`src/rtl/pipe_ctrl_pkg.sv`:
```
// -----------------------------------------------------------------------------
// pipe_ctrl_pkg
// Shared definitions for the pipeline stall/flush sequencer.
//   state_t     : sequencer state (RUN, MEM_WAIT)
//   DEF_REG_W   : default register-index width
//   DEF_TIMEOUT : default number of tolerated consecutive memory-wait cycles
//   DEF_CNT_W   : default width of the wait counter and performance counters
// No ports (package).
// -----------------------------------------------------------------------------
package pipe_ctrl_pkg;

    typedef enum logic {
        RUN      = 1'b0,
        MEM_WAIT = 1'b1
    } state_t;

    localparam int DEF_REG_W   = 4;
    localparam int DEF_TIMEOUT = 16;
    localparam int DEF_CNT_W   = 16;

endpackage : pipe_ctrl_pkg

```
`src/rtl/pipeline_hazard_ctrl_hazard_detect.sv`:
```
// -----------------------------------------------------------------------------
// hazard_detect
// Purely combinational RAW-hazard detector for the ID stage.
// Ports:
//   id_src1, id_src2      : ID-stage source register indices
//   id_uses_src1          : ID instruction reads id_src1
//   id_two_src            : ID instruction reads id_src2
//   exe_dest, exe_wb_en   : producer in EXE
//   exe_mem_r_en          : EXE producer is a load
//   mem_dest, mem_wb_en   : producer in MEM
//   forward_en            : forwarding unit active
//   hazard                : a bubble must be inserted
// -----------------------------------------------------------------------------
module hazard_detect #(
    parameter int REG_W = 4
) (
    input  logic [REG_W-1:0] id_src1,
    input  logic [REG_W-1:0] id_src2,
    input  logic             id_uses_src1,
    input  logic             id_two_src,
    input  logic [REG_W-1:0] exe_dest,
    input  logic             exe_wb_en,
    input  logic             exe_mem_r_en,
    input  logic [REG_W-1:0] mem_dest,
    input  logic             mem_wb_en,
    input  logic             forward_en,
    output logic             hazard
);

    // Producer slot 0 is EXE, slot 1 is MEM.
    logic [REG_W-1:0] w_dest [2];
    logic             w_wb   [2];
    logic             w_hit  [2];

    assign w_dest[0] = exe_dest;
    assign w_dest[1] = mem_dest;
    assign w_wb[0]   = exe_wb_en;
    assign w_wb[1]   = mem_wb_en;

    generate
        for (genvar gi = 0; gi < 2; gi++) begin : g_producer
            assign w_hit[gi] = w_wb[gi] &
                               ((id_uses_src1 & (id_src1 == w_dest[gi])) |
                                (id_two_src   & (id_src2 == w_dest[gi])));
        end
    endgenerate

    // With forwarding, only a load in EXE cannot be bypassed in time.
    assign hazard = forward_en ? (w_hit[0] & exe_mem_r_en)
                               : (w_hit[0] | w_hit[1]);

endmodule : hazard_detect

```
`src/rtl/pipeline_hazard_ctrl.sv`:
```
// -----------------------------------------------------------------------------
// pipeline_hazard_ctrl
// Central stall/flush sequencer for the 5-stage pipeline (IF, ID, EXE, MEM, WB).
// Arbitrates memory-wait stalls > taken-branch flushes > RAW bubbles, owns the
// SRAM request and a wait-timeout watchdog.
// Optional feature macro: PIPE_PERF_CNT_EN (adds saturating performance
// counters perf_stall_cycles, perf_bubbles, perf_flushes).
// Ports:
//   clk, rst (async, active-high)
//   id_src1/id_src2/id_two_src/id_uses_src1 : ID-stage operand usage
//   exe_dest/exe_wb_en/exe_mem_r_en         : EXE producer
//   mem_dest/mem_wb_en                      : MEM producer
//   forward_en, branch_taken                : forwarding / branch resolution
//   mem_access, mem_ready                   : MEM-stage access and SRAM done
//   mem_req                                 : request to SRAM controller
//   pc_freeze .. mem_wb_freeze, flushes     : stage register controls
//   mem_timeout_err                         : sticky watchdog error
// -----------------------------------------------------------------------------
module pipeline_hazard_ctrl
    import pipe_ctrl_pkg::*;
#(
    parameter int REG_W   = DEF_REG_W,
    parameter int TIMEOUT = DEF_TIMEOUT,
    parameter int CNT_W   = DEF_CNT_W
) (
    input  logic             clk,
    input  logic             rst,
    input  logic [REG_W-1:0] id_src1,
    input  logic [REG_W-1:0] id_src2,
    input  logic             id_two_src,
    input  logic             id_uses_src1,
    input  logic [REG_W-1:0] exe_dest,
    input  logic             exe_wb_en,
    input  logic             exe_mem_r_en,
    input  logic [REG_W-1:0] mem_dest,
    input  logic             mem_wb_en,
    input  logic             forward_en,
    input  logic             branch_taken,
    input  logic             mem_access,
    input  logic             mem_ready,
    output logic             mem_req,
    output logic             pc_freeze,
    output logic             if_id_freeze,
    output logic             if_id_flush,
    output logic             id_exe_flush,
    output logic             id_exe_freeze,
    output logic             exe_mem_freeze,
    output logic             mem_wb_freeze,
`ifdef PIPE_PERF_CNT_EN
    output logic [CNT_W-1:0] perf_stall_cycles,
    output logic [CNT_W-1:0] perf_bubbles,
    output logic [CNT_W-1:0] perf_flushes,
`endif
    output logic             mem_timeout_err
);

    state_t           r_state;
    logic [CNT_W-1:0] r_wait_cnt;
    logic             r_timeout_err;

    logic w_hazard;
    logic w_stall_raw;
    logic w_timeout;
    logic w_stall;
    logic w_branch;
    logic w_bubble;

    hazard_detect #(
        .REG_W (REG_W)
    ) u_hazard_detect (
        .id_src1      (id_src1),
        .id_src2      (id_src2),
        .id_uses_src1 (id_uses_src1),
        .id_two_src   (id_two_src),
        .exe_dest     (exe_dest),
        .exe_wb_en    (exe_wb_en),
        .exe_mem_r_en (exe_mem_r_en),
        .mem_dest     (mem_dest),
        .mem_wb_en    (mem_wb_en),
        .forward_en   (forward_en),
        .hazard       (w_hazard)
    );

    assign w_stall_raw = mem_access & ~mem_ready;

    // The watchdog cycle abandons the access: it is treated as non-stalled so
    // the freezes drop and any pending branch/hazard is serviced normally.
    assign w_timeout = (r_state == MEM_WAIT) & w_stall_raw &
                       (r_wait_cnt == CNT_W'(TIMEOUT));
    assign w_stall   = w_stall_raw & ~w_timeout;

    // branch_taken is held stable by the frozen ID/EXE register during a stall,
    // so the single flush pulse falls out naturally in the first free cycle.
    assign w_branch  = ~w_stall & branch_taken;
    assign w_bubble  = ~w_stall & ~branch_taken & w_hazard;

    // Outputs are combinational so a stall freezes the pipe in the same cycle
    // the SRAM reports not-ready; reset forces them all low immediately.
    always_comb begin
        mem_req         = 1'b0;
        pc_freeze       = 1'b0;
        if_id_freeze    = 1'b0;
        if_id_flush     = 1'b0;
        id_exe_flush    = 1'b0;
        id_exe_freeze   = 1'b0;
        exe_mem_freeze  = 1'b0;
        mem_wb_freeze   = 1'b0;
        mem_timeout_err = 1'b0;
        if (!rst) begin
            mem_req         = mem_access;
            pc_freeze       = w_stall | w_bubble;
            if_id_freeze    = w_stall | w_bubble;
            if_id_flush     = w_branch;
            id_exe_flush    = w_branch | w_bubble;
            id_exe_freeze   = w_stall;
            exe_mem_freeze  = w_stall;
            mem_wb_freeze   = w_stall;
            mem_timeout_err = r_timeout_err | w_timeout;
        end
    end

    // Sequencer FSM with wait counter and sticky watchdog flag.
    always_ff @(posedge clk or posedge rst) begin
        if (rst) begin
            r_state       <= RUN;
            r_wait_cnt    <= '0;
            r_timeout_err <= 1'b0;
        end else begin
            if (w_timeout) begin
                r_timeout_err <= 1'b1;
                r_state       <= RUN;
                r_wait_cnt    <= '0;
            end else if (w_stall) begin
                r_state <= MEM_WAIT;
                if (r_state == RUN) begin
                    r_wait_cnt <= CNT_W'(1);
                end else begin
                    r_wait_cnt <= r_wait_cnt + CNT_W'(1);
                end
            end else begin
                // Ready, or the access was withdrawn: back to normal flow.
                r_state    <= RUN;
                r_wait_cnt <= '0;
            end
        end
    end

`ifdef PIPE_PERF_CNT_EN
    // Counter 0: stall cycles, 1: bubbles, 2: branch flush pulses.
    logic             w_perf_evt [3];
    logic [CNT_W-1:0] r_perf     [3];

    assign w_perf_evt[0] = w_stall;
    assign w_perf_evt[1] = w_bubble;
    assign w_perf_evt[2] = w_branch;

    generate
        for (genvar gi = 0; gi < 3; gi++) begin : g_perf
            always_ff @(posedge clk or posedge rst) begin
                if (rst) begin
                    r_perf[gi] <= '0;
                end else if (w_perf_evt[gi] && (r_perf[gi] != {CNT_W{1'b1}})) begin
                    r_perf[gi] <= r_perf[gi] + CNT_W'(1);
                end
            end
        end
    endgenerate

    assign perf_stall_cycles = r_perf[0];
    assign perf_bubbles      = r_perf[1];
    assign perf_flushes      = r_perf[2];
`endif

endmodule : pipeline_hazard_ctrl

```
`config.mk`:
```
export PLATFORM = asap7
export DESIGN_NAME = pipeline_hazard_ctrl
export DESIGN_NICKNAME = d
export VERILOG_FILES = /design/src/rtl/pipe_ctrl_pkg.sv /design/src/rtl/pipeline_hazard_ctrl_hazard_detect.sv /design/src/rtl/pipeline_hazard_ctrl.sv
export SDC_FILE = /design/constraint.sdc
export NUM_CORES = 1
export LEC_CHECK = 0
export ABC_AREA = 1
export ABC_CLOCK_PERIOD_IN_PS = 390
export BUFFER_PORTS_ARGS = -buffer_cell BUFx2_ASAP7_75t_R
export CAP_MARGIN = 10
export CORE_UTILIZATION = 55
export CORNER = TC
export DETAILED_ROUTE_END_ITERATION = 7
export GPL_ROUTABILITY_DRIVEN = 0
export PLACE_DENSITY = 0.87
export SYNTH_ARGS = -nofsm -noshare
export SYNTH_HDL_FRONTEND = slang
export SYNTH_HIERARCHICAL = 1
export SYNTH_MINIMUM_KEEP_SIZE = 0
export SYNTH_SLANG_ARGS = --single-unit
```
`constraint.sdc`:
```
# times in ps, capacitances in fF
create_clock -name clk -period 390 [get_ports clk]
set_input_delay 97.5 -clock clk [delete_from_list [all_inputs] [get_ports clk]]
set_output_delay 97.5 -clock clk [all_outputs]
set_load 0.5 [all_outputs]
```
`asap7_excerpts/config.mk`:
```
# From asap7/config.mk (excerpt)
# The design's config.mk overrides what is set with ?=.
export DONT_USE_CELLS          = *x1p*_ASAP7* *xp*_ASAP7*
export DONT_USE_CELLS          += SDF* ICG*
export IO_PLACER_H             ?= M4
export IO_PLACER_V             ?= M5
export MIN_ROUTING_LAYER       ?= M2
export MIN_CLK_ROUTING_LAYER   ?= M4
export MAX_ROUTING_LAYER       ?= M7
```
`asap7_excerpts/tech.lef`:
```
# From asap7/lef/asap7_tech_1x_201209.lef (excerpt)
LAYER M1
  TYPE ROUTING ;
  DIRECTION VERTICAL ;
  PITCH 0.036 ;
  WIDTH 0.018 ;
END M1
LAYER M2
  TYPE ROUTING ;
  DIRECTION HORIZONTAL ;
  WIDTH 0.018 ;
  PITCH 0.045 0.036 ;
END M2
LAYER M3
  TYPE ROUTING ;
  DIRECTION VERTICAL ;
  PITCH 0.036 ;
  WIDTH 0.018 ;
END M3
LAYER M4
  TYPE ROUTING ;
  DIRECTION HORIZONTAL ;
  PITCH 0.048 ;
  WIDTH 0.024 ;
END M4
LAYER M5
  TYPE ROUTING ;
  DIRECTION VERTICAL ;
  PITCH 0.048 ;
  WIDTH 0.024 ;
END M5
LAYER M6
  TYPE ROUTING ;
  DIRECTION HORIZONTAL ;
  PITCH 0.064 ;
  WIDTH 0.032 ;
END M6
LAYER M7
  TYPE ROUTING ;
  DIRECTION VERTICAL ;
  PITCH 0.064 ;
  WIDTH 0.032 ;
  TYPE ROUTING ;
  DIRECTION VERTICAL ;
END M7
# From asap7/lef/asap7sc7p5t_28_R_1x_220121a.lef (excerpt)
SITE asap7sc7p5t
  CLASS CORE ;
  SIZE 0.054 BY 0.270 ;
END asap7sc7p5t
```
`asap7_excerpts/setRC.tcl`:
```
# From asap7/setRC.tcl (excerpt)
# kohm/um and fF/um, for estimates until the routed wires are extracted.
set_layer_rc -layer M2 -resistance 4.62311E-02 -capacitance 1.84542E-01
set_layer_rc -layer M3 -resistance 3.63251E-02 -capacitance 1.53955E-01
set_layer_rc -layer M4 -resistance 2.03083E-02 -capacitance 1.89434E-01
set_layer_rc -layer M5 -resistance 1.93005E-02 -capacitance 1.71593E-01
set_layer_rc -layer M6 -resistance 1.18619E-02 -capacitance 1.76146E-01
set_layer_rc -layer M7 -resistance 1.25311E-02 -capacitance 1.47030E-01
set_wire_rc -signal -resistance 3.23151E-02 -capacitance 1.73323E-01
set_wire_rc -clock -resistance 5.13971E-02 -capacitance 1.44549E-01
```
`asap7_excerpts/cells.lib`:
```
/* Excerpt of the cell library that the flow read, with its values unchanged. Cells: for some kinds
   of gate, the type with the most instances after synthesis of run 1. It also covers part of the
   worst setup path after synthesis of run 1. Delay tables are given for some arcs of that path, cut
   to the rows and columns near its slews and loads. Of an arc's conditions, only those that set its
   delay on the path are kept. The other tables are samples, cut to their first index points. All
   files have the units and conditions of the first. Other cells, attributes and tables are omitted.
   */
/* asap7/lib/NLDM/asap7sc7p5t_AO_RVT_TT_nldm_211120.lib.gz */
library (asap7sc7p5t_AO_RVT_TT_nldm_211120) {
  delay_model : table_lookup;
  capacitive_load_unit (1,ff);
  leakage_power_unit : "1pW";
  time_unit : "1ps";
  voltage_unit : "1V";
  nom_temperature : 25;
  nom_voltage : 0.7;
  operating_conditions (PVT_0P7V_25C) {
    process : 1;
    temperature : 25;
    voltage : 0.7;
  }
  lu_table_template (delay_template_7x7_x1) {
    variable_1 : input_net_transition;
    variable_2 : total_output_net_capacitance;
  }
  cell (AO21x1_ASAP7_75t_R) {
    area : 0.08748;
    pin (Y) {
      direction : output;
      function : "(A1 * A2) + (B)";
      max_capacitance : 46.08;
      timing () {
        related_pin : "B";
        timing_sense : positive_unate;
        timing_type : combinational;
        when : "(!A1 * A2)";
        cell_rise (delay_template_7x7_x1) {
          index_1 ("10, 20");
          index_2 ("0.72, 1.44, 2.88");
          values ( \
            "15.5146, 18.6053, 24.4576", \
            "18.483, 21.5831, 27.4473" \
          );
        }
      }
    }
    pin (A1) {
      direction : input;
      capacitance : 0.556025;
      rise_capacitance : 0.556025;
      fall_capacitance : 0.547479;
    }
    pin (A2) {
      direction : input;
      capacitance : 0.57002;
      rise_capacitance : 0.57002;
      fall_capacitance : 0.56961;
    }
    pin (B) {
      direction : input;
      capacitance : 0.570737;
      rise_capacitance : 0.56451;
      fall_capacitance : 0.570737;
    }
  }
}
/* asap7/lib/NLDM/asap7sc7p5t_INVBUF_RVT_TT_nldm_220122.lib.gz */
library (asap7sc7p5t_INVBUF_RVT_TT_nldm_211120) {
  lu_table_template (delay_template_7x7_x1) {
    variable_1 : input_net_transition;
    variable_2 : total_output_net_capacitance;
  }
  cell (BUFx2_ASAP7_75t_R) {
    area : 0.0729;
    pin (Y) {
      direction : output;
      function : "A";
      max_capacitance : 92.16;
      timing () {
        related_pin : "A";
        timing_sense : positive_unate;
        timing_type : combinational;
        cell_rise (delay_template_7x7_x1) {
          index_1 ("10, 20");
          index_2 ("1.44, 2.88");
          values ( \
            "18.9382, 22.2233", \
            "22.2077, 25.515" \
          );
        }
      }
    }
    pin (A) {
      direction : input;
      capacitance : 0.534279;
      rise_capacitance : 0.534279;
      fall_capacitance : 0.53423;
    }
  }
  cell (INVx1_ASAP7_75t_R) {
    area : 0.04374;
    pin (Y) {
      direction : output;
      function : "!A";
      max_capacitance : 46.08;
      timing () {
        related_pin : "A";
        timing_sense : negative_unate;
        timing_type : combinational;
        cell_rise (delay_template_7x7_x1) {
          index_1 ("5, 10");
          index_2 ("11.52, 23.04");
          values ( \
            "49.6911, 95.0852", \
            "51.4415, 96.774" \
          );
        }
      }
    }
    pin (A) {
      direction : input;
      capacitance : 0.619928;
      rise_capacitance : 0.619928;
      fall_capacitance : 0.619647;
    }
  }
}
/* asap7/lib/NLDM/asap7sc7p5t_SEQ_RVT_TT_nldm_220123.lib */
library (asap7sc7p5t_SEQ_RVT_TT_nldm_220123) {
  power_lut_template (passive_power_template_7x1) {
    variable_1 : input_transition_time;
  }
  cell (DFFASRHQNx1_ASAP7_75t_R) {
    area : 0.37908;
    leakage_power () {
      value : 288.555;
    }
    pin (QN) {
      direction : output;
      function : "IQN";
      max_capacitance : 46.08;
    }
    pin (CLK) {
      direction : input;
      capacitance : 0.462899;
      rise_capacitance : 0.462899;
      fall_capacitance : 0.461096;
      internal_power () {
        when : "(!D * !RESETN * !SETN * !QN)";
        rise_power (passive_power_template_7x1) {
          index_1 ("5, 10, 20");
          values ( \
            "0.267014, 0.264108, 0.259228" \
          );
        }
      }
    }
    pin (D) {
      direction : input;
      capacitance : 0.561679;
      rise_capacitance : 0.561679;
      fall_capacitance : 0.558755;
    }
    pin (RESETN) {
      direction : input;
      capacitance : 0.73979;
      rise_capacitance : 0.73979;
      fall_capacitance : 0.737324;
    }
    pin (SETN) {
      direction : input;
      capacitance : 1.07945;
      rise_capacitance : 1.07724;
      fall_capacitance : 1.07945;
    }
    ff (IQN,IQNN) {
      clear : "!SETN";
      clocked_on : "CLK";
      next_state : "!D";
      preset : "!RESETN";
    }
  }
}
/* asap7/lib/NLDM/asap7sc7p5t_SIMPLE_RVT_TT_nldm_211120.lib.gz */
library (asap7sc7p5t_SIMPLE_RVT_TT_nldm_211120) {
  lu_table_template (delay_template_7x7_x1) {
    variable_1 : input_net_transition;
    variable_2 : total_output_net_capacitance;
  }
  cell (AND3x1_ASAP7_75t_R) {
    area : 0.08748;
    pin (Y) {
      direction : output;
      function : "(A * B * C)";
      max_capacitance : 46.08;
      timing () {
        related_pin : "A";
        timing_sense : positive_unate;
        timing_type : combinational;
        cell_rise (delay_template_7x7_x1) {
          index_1 ("80, 160");
          index_2 ("0.72, 1.44");
          values ( \
            "37.527, 41.366", \
            "46.8281, 50.8046" \
          );
        }
      }
    }
    pin (A) {
      direction : input;
      capacitance : 0.589755;
      rise_capacitance : 0.589102;
      fall_capacitance : 0.589755;
    }
    pin (B) {
      direction : input;
      capacitance : 0.553015;
      rise_capacitance : 0.553015;
      fall_capacitance : 0.541101;
    }
    pin (C) {
      direction : input;
      capacitance : 0.55229;
      rise_capacitance : 0.55229;
      fall_capacitance : 0.539277;
    }
  }
  cell (NAND2x1_ASAP7_75t_R) {
    area : 0.08748;
    leakage_power () {
      value : 91.2355;
    }
    pin (Y) {
      direction : output;
      function : "(!A) + (!B)";
      max_capacitance : 46.08;
    }
    pin (A) {
      direction : input;
      capacitance : 0.990183;
      rise_capacitance : 0.990183;
      fall_capacitance : 0.953971;
    }
    pin (B) {
      direction : input;
      capacitance : 0.990331;
      rise_capacitance : 0.988843;
      fall_capacitance : 0.990331;
    }
  }
  cell (NOR2x1_ASAP7_75t_R) {
    area : 0.08748;
    leakage_power () {
      value : 82.0628;
    }
    pin (Y) {
      direction : output;
      function : "(!A * !B)";
      max_capacitance : 46.08;
    }
    pin (A) {
      direction : input;
      capacitance : 1.00136;
      rise_capacitance : 0.963743;
      fall_capacitance : 1.00136;
    }
    pin (B) {
      direction : input;
      capacitance : 1.01718;
      rise_capacitance : 1.01718;
      fall_capacitance : 1.01471;
    }
  }
}
```
# Yosys cells after proc, flatten, opt, wreduce, memory -nomap -nowiden
# Index checks and enable logic that the tools add are counted.
[op_classes] add_sub_neg=1 eq_ne=5 muxes=12 bitwise_logic=24
[ops] operator="$mux 16" n=3
[ops] operator="$add 16x1->16 const B" n=1
[ops] operator="$eq 16x5->1 const B" n=1
[ops] operator="$eq 4x4->1" n=4
[ops] operator="$and 1x1->1" n=14
[ops] operator="$mux 1" n=9
[ops] operator="$or 1x1->1" n=6
[ops] operator="$not 1->1" n=4
[word_totals] register_bits=18 input_bits=27 output_inout_bits=9 elab_cells=45

# Longest topological paths before layout
# Gate-level depths: netlist of run 1.
[depth] depth_word=11 mapped_depth=8 ltp_nobuf=7

# By module
# Netlist of run 1, hierarchy kept.
[modules_own_cells] mod="pipeline_hazard_ctrl" n_inst=1 cells_each=125 area_per_inst_um2=17.992 seq_area_each_um2=6.823
[modules_own_cells] mod="hazard_detect" n_inst=1 cells_each=37 area_per_inst_um2=4.841 seq_area_each_um2=0.000

# Least setup slack after synthesis of run 1
# Ideal clock, no wire load.
[synth_path] path_type="input-to-output" startpoint="input port rst" endpoint="output port pc_freeze" arrival_ps=243.3 required_ps=292.5 setup_slack_ps=49.2 stages=4 path_buffers=1 path_cell_list="INVx1 > AND3x1 > AO21x1 > BUFx2"
[synth_via] elab_chain_cells=1
[synth_lines] item="from (decl)" line="pipeline_hazard_ctrl.sv:27" text="input logic rst,"
[synth_lines] item="$mux 1"
[synth_lines] item="to (decl)" line="pipeline_hazard_ctrl.sv:42" text="output logic pc_freeze,"
# Every way passes these cells.

# Worst setup path after layout of run 1
[layout_path] startpoint="input port mem_dest[0]" endpoint="output port if_id_freeze"
[layout_via] elab_chain_cells=9 elab_cells_between_ends=11 cone_classes="eq/ne: 2; mux: 2; bitwise: 7"
[layout_lines] item="from (decl)" line="pipeline_hazard_ctrl.sv:35" text="input logic [REG_W-1:0] mem_dest,"
[layout_lines] item="$eq 4x4->1 (on tied branches)" line="pipeline_hazard_ctrl_hazard_detect.sv:43, pipeline_hazard_ctrl_hazard_detect.sv:44"
[layout_lines] item="$and 1x1->1 (on tied branches)" line="pipeline_hazard_ctrl_hazard_detect.sv:43, pipeline_hazard_ctrl_hazard_detect.sv:44"
[layout_lines] item="$or 1x1->1 (*)" line="pipeline_hazard_ctrl_hazard_detect.sv:43" text="((id_uses_src1 & (id_src1 == w_dest[gi])) |"
[layout_lines] item="$and 1x1->1 (*)" line="pipeline_hazard_ctrl_hazard_detect.sv:42" text="assign w_hit[gi] = w_wb[gi] &"
[layout_lines] item="$or 1x1->1 (*)" line="pipeline_hazard_ctrl_hazard_detect.sv:50" text=": (w_hit[0] | w_hit[1]);"
[layout_lines] item="$mux 1 (*)" line="pipeline_hazard_ctrl_hazard_detect.sv:49" text="assign hazard = forward_en ? (w_hit[0] & exe_mem_r_en)"
[layout_lines] item="net w_hazard" line="pipeline_hazard_ctrl.sv:61" text="logic w_hazard;"
[layout_lines] item="$and 1x1->1 (*)" line="pipeline_hazard_ctrl.sv:95" text="assign w_bubble = ~w_stall & ~branch_taken & w_hazard;"
[layout_lines] item="$or 1x1->1 (*)" line="pipeline_hazard_ctrl.sv:112" text="if_id_freeze = w_stall | w_bubble;"
[layout_lines] item="$mux 1 (*)" line="pipeline_hazard_ctrl.sv:109" text="if (!rst) begin"
[layout_lines] item="to (decl)" line="pipeline_hazard_ctrl.sv:43" text="output logic if_id_freeze,"
# Mark *: on every way through the listed nets, which the timed path passes. The rest lies on a longest branch.

# Use of the excerpt's cells after synthesis of run 1
[synth_cell_usage] cell="NOR2x1" n=24 total_area_um2=2.100
[synth_cell_usage] cell="NAND2x1" n=20 total_area_um2=1.750
[synth_cell_usage] cell="DFFASRHQNx1" n=18 total_area_um2=6.823
[synth_cell_usage] cell="INVx1" n=13 total_area_um2=0.569
[synth_cell_usage] cell="AND3x1" n=3 total_area_um2=0.262
[synth_cell_usage] cell="BUFx2" n=3 total_area_um2=0.219
[synth_cell_usage] cell="AO21x1" n=2 total_area_um2=0.175
[synth_cell_usage] cell="other types (19)" n=79 total_area_um2=10.935
[synth_cell_usage] cell="total" n=162 total_area_um2=22.832

# Slew, load and delay along the worst setup path after synthesis of run 1
# Ideal clock, no wire load.
[synth_path_start] path_type="input-to-output" port_arrival_ps=97.5
[synth_arcs] cell="INVx1" arc="A->Y" edge_in_out="fall->rise" in_slew_ps=0.0 load_cap_fF=14.96 arc_delay_ps=61.5
[synth_arcs] cell="AND3x1" arc="A->Y" edge_in_out="rise->rise" in_slew_ps=132.3 load_cap_fF=1.15 arc_delay_ps=45.9
[synth_arcs] cell="AO21x1" arc="B->Y" edge_in_out="rise->rise" in_slew_ps=19.0 load_cap_fF=1.03 arc_delay_ps=19.5
[synth_arcs] cell="BUFx2" arc="A->Y" edge_in_out="rise->rise" in_slew_ps=16.3 load_cap_fF=0.50 arc_delay_ps=18.8
[synth_capture] arrival_ps=243.3 required_ps=292.5 setup_slack_ps=49.2

==> reports/metrics.cfg, run 1 <==
[run_status]
status = complete, no violations

[timing]
max_freq_mhz = 2700
skew_ps = 3.72
period_minus_slack_ps = 370
hold_viol = 0
maxSlewHeadroom = 0.579
finalSetupViolations = 0
worst_pin_slew_ps = 135
slew_viol_final = 0
period_share = 0.949
fin_ws_ps = 19.9
rsz0062_at_grt = false
whs_ps = 51.6
totalNegativeSetupSlack_ps = 0

[yosys]
synthCells = 162
synthDistinctLibCells = 26
yosysSeqAreaShare = 0.299
syn_area_sq_um = 22.8
async_flop_share = 1.00
yosys_most_used_dff = DFFASRHQNx1
ys_warn_count = 33
avgSynthCellArea_sq_um = 0.141
yosys_register_bits = 18

[cells_and_area]
final_nets = 244
area_growth_pct = 20.7
final_cells = 262
final_common_cell = BUFx2
mostFrequentLayoutCells = BUFx2 (38), NOR2x1 (24), NAND2x1 (20)
num_antenna_cells = 0
drive_above_1_share = 0.403
design_area_sq_um = 27.6

[clock_network]
cts_resized = 0
cts_buffers = 3
cts-root-buf = BUFx2
worstSkewPairLatency_ps = 45
clk_pin_slew_ps = 31
cts_buffer_depth = 2
htreeDepth = 1
cts_tree = built
cts.sinks = 18
ctsHoldBuffers = 0
postCtsSetupRepairBufs = 0

[placed_design]
portBuffers = 35
place_area_sq_um = 27.2
placed_cells = 258
place_ws_ps = 18.6
post-dp-hpwl_um = 297

[floorplanning]
io_pins = 36
start_util = 0.577
die_h_um = 8.44
rows = 23
dieArea_sq_um = 71.3
core-area_sq_um = 39.6
dieWidth_um = 8.44

[power]
ir_drop_v = 0.00116
leakage_uw = 0.0189
p_per_area_mw_per_mm2 = 3320

[grt]
grt_max_degree = 15
grt_first_pass_wirelength_um = 596
overflow = 0
gr-usage-all-layers = 0.0667
grt_pass1_vias = 1480

[worst_setup_path]
worstSetupStartpointType = primary input
worstSetupEndpointType = primary output
critPathKind = primary input to primary output
crit_arrival_ps = 273
cp-startpoint = mem_dest[0]
crit_chain = BUFx2 > XNOR2x1 > NAND2x1 > NOR3x1 > OAI21x1 > NAND2x2 > AND3x1 > AO21x1 > BUFx2
slowest_stage = AO21x1
crit_fanout = 2
crit_path_frequent_cell = BUFx2
reg2reg_from = r_wait_cnt[6]
worstPathRequired_ps = 293
cp_slowest_stage_delay_ps = 25

[routing]
vias = 1373
post-route-drc-count = 0
first_pass_iters = 2
wl_um = 329
drtIter0Drc = 12
drt-vias-per-instance = 5.24
ant_nets = 0
wl_per_cell_um = 1.26

[worst_hold_path]
min-delay-start = r_timeout_err
hold_class = flop to flop

[job]
max_cap_violations = 0

==> synth_stat cells (all sizes together), types with 2 or more instances <==
master     instances  share of area
NAND3              6          0.042
AND3               4          0.016
NOR2              37           0.17
BUF                4          0.021
DFFASRHQN         18           0.30
NOR3               4          0.028
OAI21              9          0.046
NAND2             23          0.096
AO21               2         0.0077
OA21               3          0.013
AND2               8          0.033
XOR2              10          0.070
XNOR2             14           0.10
INV               16          0.033
==> metal layers <==
metal | up-vias | wire, um | GRT usage
M3 | 59 | 167 | 0.144
M2 | 723 | 109 | 0.125
M4 | 19 | 28 | 0.0180
M7 | - | 0 | 0
M6 | 0 | 0 | 0
M5 | 0 | 23 | 0.0403
M1 | 572 | - | -
==> per-stage QoR <==
| stage | power, uW | utilization |
|---|---|---|
| after detailed placement | 59.8 | 0.686 |
| final | 91.5 | 0.696 |
| after global placement | 59.5 | 0.686 |
| after global routing | 95.3 | 0.696 |
| after CTS | 92.2 | 0.696 |
| after floorplan | 50.2 | - |
==> worst max-delay path, delay by kind of cell <==
kind,cells,cell delay [ps]
AOI/OAI and AO/OA,2,46
xor gates and xnor gates,1,23
buffers and inverters,2,41
and+or+nand+nor,4,64
==> flip-flops by register name, summed over array words and instances, names as in the netlist <==
register / flops
r_timeout_err: 1
r_state: 1
r_wait_cnt: 16
==> cell type report <==
type / count / area (sq um)
tie cells: 18 / 0.787
well taps: 46 / 1.34
repair buffers: 37 / 2.73
fillers: 214 / 12.0
inverters: 16 / 0.758
clock buffers: 4 / 0.394
flip-flops and latches: 18 / 6.82
multi-input cells: 123 / 14.7
==> worst paths after layout <==
kind                            cells after the start              to  slack, ps
min in group asynchronous                           2   r_timeout_err         69
worst min-delay path                                1   r_timeout_err         52
worst min register to register                      1   r_timeout_err         52
worst max-delay path                                9    if_id_freeze         20
worst max register to register                      8  r_wait_cnt[14]        102
max in group asynchronous                           3  r_wait_cnt[15]        251
==> report_power, final <==
group / leakage, uW / internal (uW) / total (uW) / switching [uW]
Sequential: 0.00263 / 31.3 / 31.7 / 0.415
Clock: 0.000443 / 16.5 / 33.0 / 16.5
Combinational: 0.0158 / 12.5 / 26.8 / 14.3
==> kinds of logic (layout without fill, tap and decap cells) <==
family / Yosys count / count (layout) / share of synthesized area
AO/OA/AOI/OAI: 15 / 15 / 0.0722
other: 1 / 18 / 0.00192
AND/OR/NAND/NOR: 84 / 84 / 0.398
flip-flops: 18 / 18 / 0.299
buffers and inverters: 20 / 57 / 0.0543
XOR/XNOR: 24 / 24 / 0.174
No activity file was read; power rests on OpenSTA's default activity.
==> inputs of run 2 (changes only) <==
ABC_AREA = default   (was 1)
CORE_UTILIZATION = 54   (was 55)
==> reports/metrics.cfg, run 2 <==
[timing]
finalSetupViolations = 0
skew_ps = 3.91
period_share = 0.994
worst_pin_slew_ps = 105
rsz0062_at_grt = true
period_minus_slack_ps = 387
slew_viol_final = 0
hold_viol = 0
fin_ws_ps = 2.51
max_freq_mhz = 2580
maxSlewHeadroom = 0.671

[yosys]
synth.most_common_cell = DFFASRHQNx1
synthCells = 132
synth_comb_area_leader = simple AND/OR/NAND/NOR gates
synth_common_cells = DFFASRHQNx1 (18), INVx1 (16), AND3x1 (11), XOR2x2 (11), XNOR2x2 (10)
ys_top_cells_by_area = DFFASRHQNx1 (36%), XOR2x2 (9.4%), XNOR2x2 (8.6%), AND3x1 (5.1%), AND4x1 (3.8%)
synth_top_area_cell = DFFASRHQNx1
async_flop_share = 1.00
yosysSeqAreaShare = 0.364
yosys_most_used_dff = DFFASRHQNx1
synth_simple_gate_area_frac = 0.272
synth_top_area_share = 0.364
yosys_register_bits = 18
syn_area_sq_um = 18.7
synth_compound_area_frac = 0.103
avgSynthCellArea_sq_um = 0.142
ys_warn_count = 33
synth_fa_ha_area_frac = 0
synthDistinctLibCells = 28
synth_xor_area_frac = 0.189

[grt]
grt_pass1_vias = 1461
gr-usage-all-layers = 0.0759
grt_first_pass_wirelength_um = 593
grt_max_degree = 18
overflow = 0

[cells_and_area]
area_growth_pct = 29.8
final_nets = 223
design_area_sq_um = 24.3
final_util = 0.735
mostFrequentLayoutCells = BUFx2 (34), BUFx3 (18), DFFASRHQNx1 (18), TIEHIx1 (18), INVx1 (16)
largest_register_ffs = 16
num_antenna_cells = 0
drive_above_1_share = 0.441
fillers = 169
reg.largest.list = r_wait_cnt (16), r_state (1), r_timeout_err (1)
top_register = r_wait_cnt
final_common_cell = BUFx2

[worst_setup_path]
r2r_slack_ps = 81
cp-startpoint = id_src2[1]
crit_arrival_ps = 290
crit_chain = BUFx2 > XOR2x2 > OR5x1 > AO211x2 > AOI22x1 > AO32x1 > BUFx3
slowest_stage = OR5x1
cp_slowest_stage_delay_ps = 52
reg2reg_from = r_wait_cnt[2]
reg2reg_to = r_wait_cnt[8]
worstSetupEndpointType = primary output
worstSetupStartpointType = primary input
worstPathRequired_ps = 293
worst-r2r-cell-count = 5
critPathKind = primary input to primary output
crit_end = if_id_freeze
crit_fanout = 2

[power]
power_frac_comb = 0.270
leakage_uw = 0.0187
switching_share = 0.311
pwr-share-seq = 0.353
p_clk_frac = 0.377
p_per_area_mw_per_mm2 = 3680
ir_drop_v = 0.00305
p_int_uw = 61.6
p_total_uw = 89.4
net-switching-power_uw = 27.8

[clock_network]
cts-root-buf = BUFx2
cts.sinks = 18
htreeDepth = 1
cts_buffers = 3
cts_buffer_depth = 2
cts_tree = built
clk_pin_slew_ps = 31
worstSkewPairLatency_ps = 46

[floorplanning]
die_h_um = 7.89
dieArea_sq_um = 62.3
dieWidth_um = 7.89
io_pins = 36
core-area_sq_um = 33.1
rows = 21
start_util = 0.567

[worst_hold_path]
hold_class = primary input to asynchronous set/reset pin

[routing]
wl_um = 364
post-route-drc-count = 0
first_pass_iters = 2
vias = 1438
drt-vias-per-instance = 6.07
drtIter0Drc = 19
wl_per_cell_um = 1.54
ant_nets = 0

[placed_design]
post-dp-hpwl_um = 297
portBuffers = 35
place_area_sq_um = 23.1
place_ws_ps = 1.35

[job]
max_cap_violations = 0

[run_status]
status = complete, no violations

==> run 2: changes by cell type in the layout (fill, tap and decap cells not counted), moves of 5 or more <==
cell / before / now
NOR2x1: 24 / 0
BUFx3: 2 / 18
NOR2x2: 13 / 0
NAND2x1: 20 / 8
AND3x1: 3 / 11
XNOR2x1: 9 / 1
AND4x1: 1 / 7
NAND3x1: 6 / 0
OR4x1: 0 / 6
OR3x1: 1 / 6
XNOR2x2: 5 / 10
==> run 2: worst min-delay path by stage <==
stage	end	cells past startpoint
final	r_timeout_err	2
after global routing	r_timeout_err	2
after CTS	r_timeout_err	2
after detailed placement	r_timeout_err	1
after global placement	r_timeout_err	1
after floorplan	r_timeout_err	1
==> run 2: area by class of cell <==
type / count / area [sq um] / share of cell area
clock buffer: 4 / 0.394 / 0.0162
tie: 18 / 0.787 / 0.0324
inverter: 16 / 0.700 / 0.0288
sequential: 18 / 6.82 / 0.281
multi-input combinational: 90 / 10.6 / 0.434
tap: 42 / 1.22 / 0.0504
timing repair buffer: 49 / 3.83 / 0.158
==> run 2: cells by family (layout without fill, tap and decap cells) <==
kind of cell    count (synthesis)  after routing
buf+inv                        23             69
simple gates                   53             53
compound gates                 15             15
flops                          18             18
xor+xnor                       22             22
other cells                     1             18
==> run 2: power groups by stage <==
stage	combinational, uW	clock, uW	sequential [uW]
2_1_floorplan	14.5	0	32.9
3_3_place_gp	23.3	0	32.7
3_5_place_dp	23.7	0	32.8
4_1_cts	23.9	34.0	31.6
5_1_grt	25.2	35.6	31.6
6_report	24.1	33.7	31.6
==> run 2: worst max-delay path, delay by kind of cell <==
family          cells  cell delay [ps]
compound gates      3               75
simple gates        1               52
xor+xnor            1               26
buf+inv             2               38
==> run 2: timing repair <==
action	in CTS	in global routing
setup buffers	3	6
setup endpoints to repair	6	5
cloned	0	0
hold buffers	0	0
pin swaps	1	3
gates resized for setup	0	4
==> run 2: stage by stage <==
step           hold slack [ps]  cells  setup TNS (ps)
2_1_floorplan             56.7    149               0
3_3_place_gp              58.1    224               0
3_5_place_dp              58.3    224               0
4_1_cts                   55.9    231               0
5_1_grt                   55.6    237           -1.50
6_report                  56.1    237               0
==> run 2: per-layer routing <==
layer,vias to the layer above,GRT usage,routed length (um)
M7,-,0,0
M5,0,0.0454,32
M3,81,0.157,186
M4,33,0.0229,27
M6,0,0,0
M1,565,-,-
M2,759,0.147,117
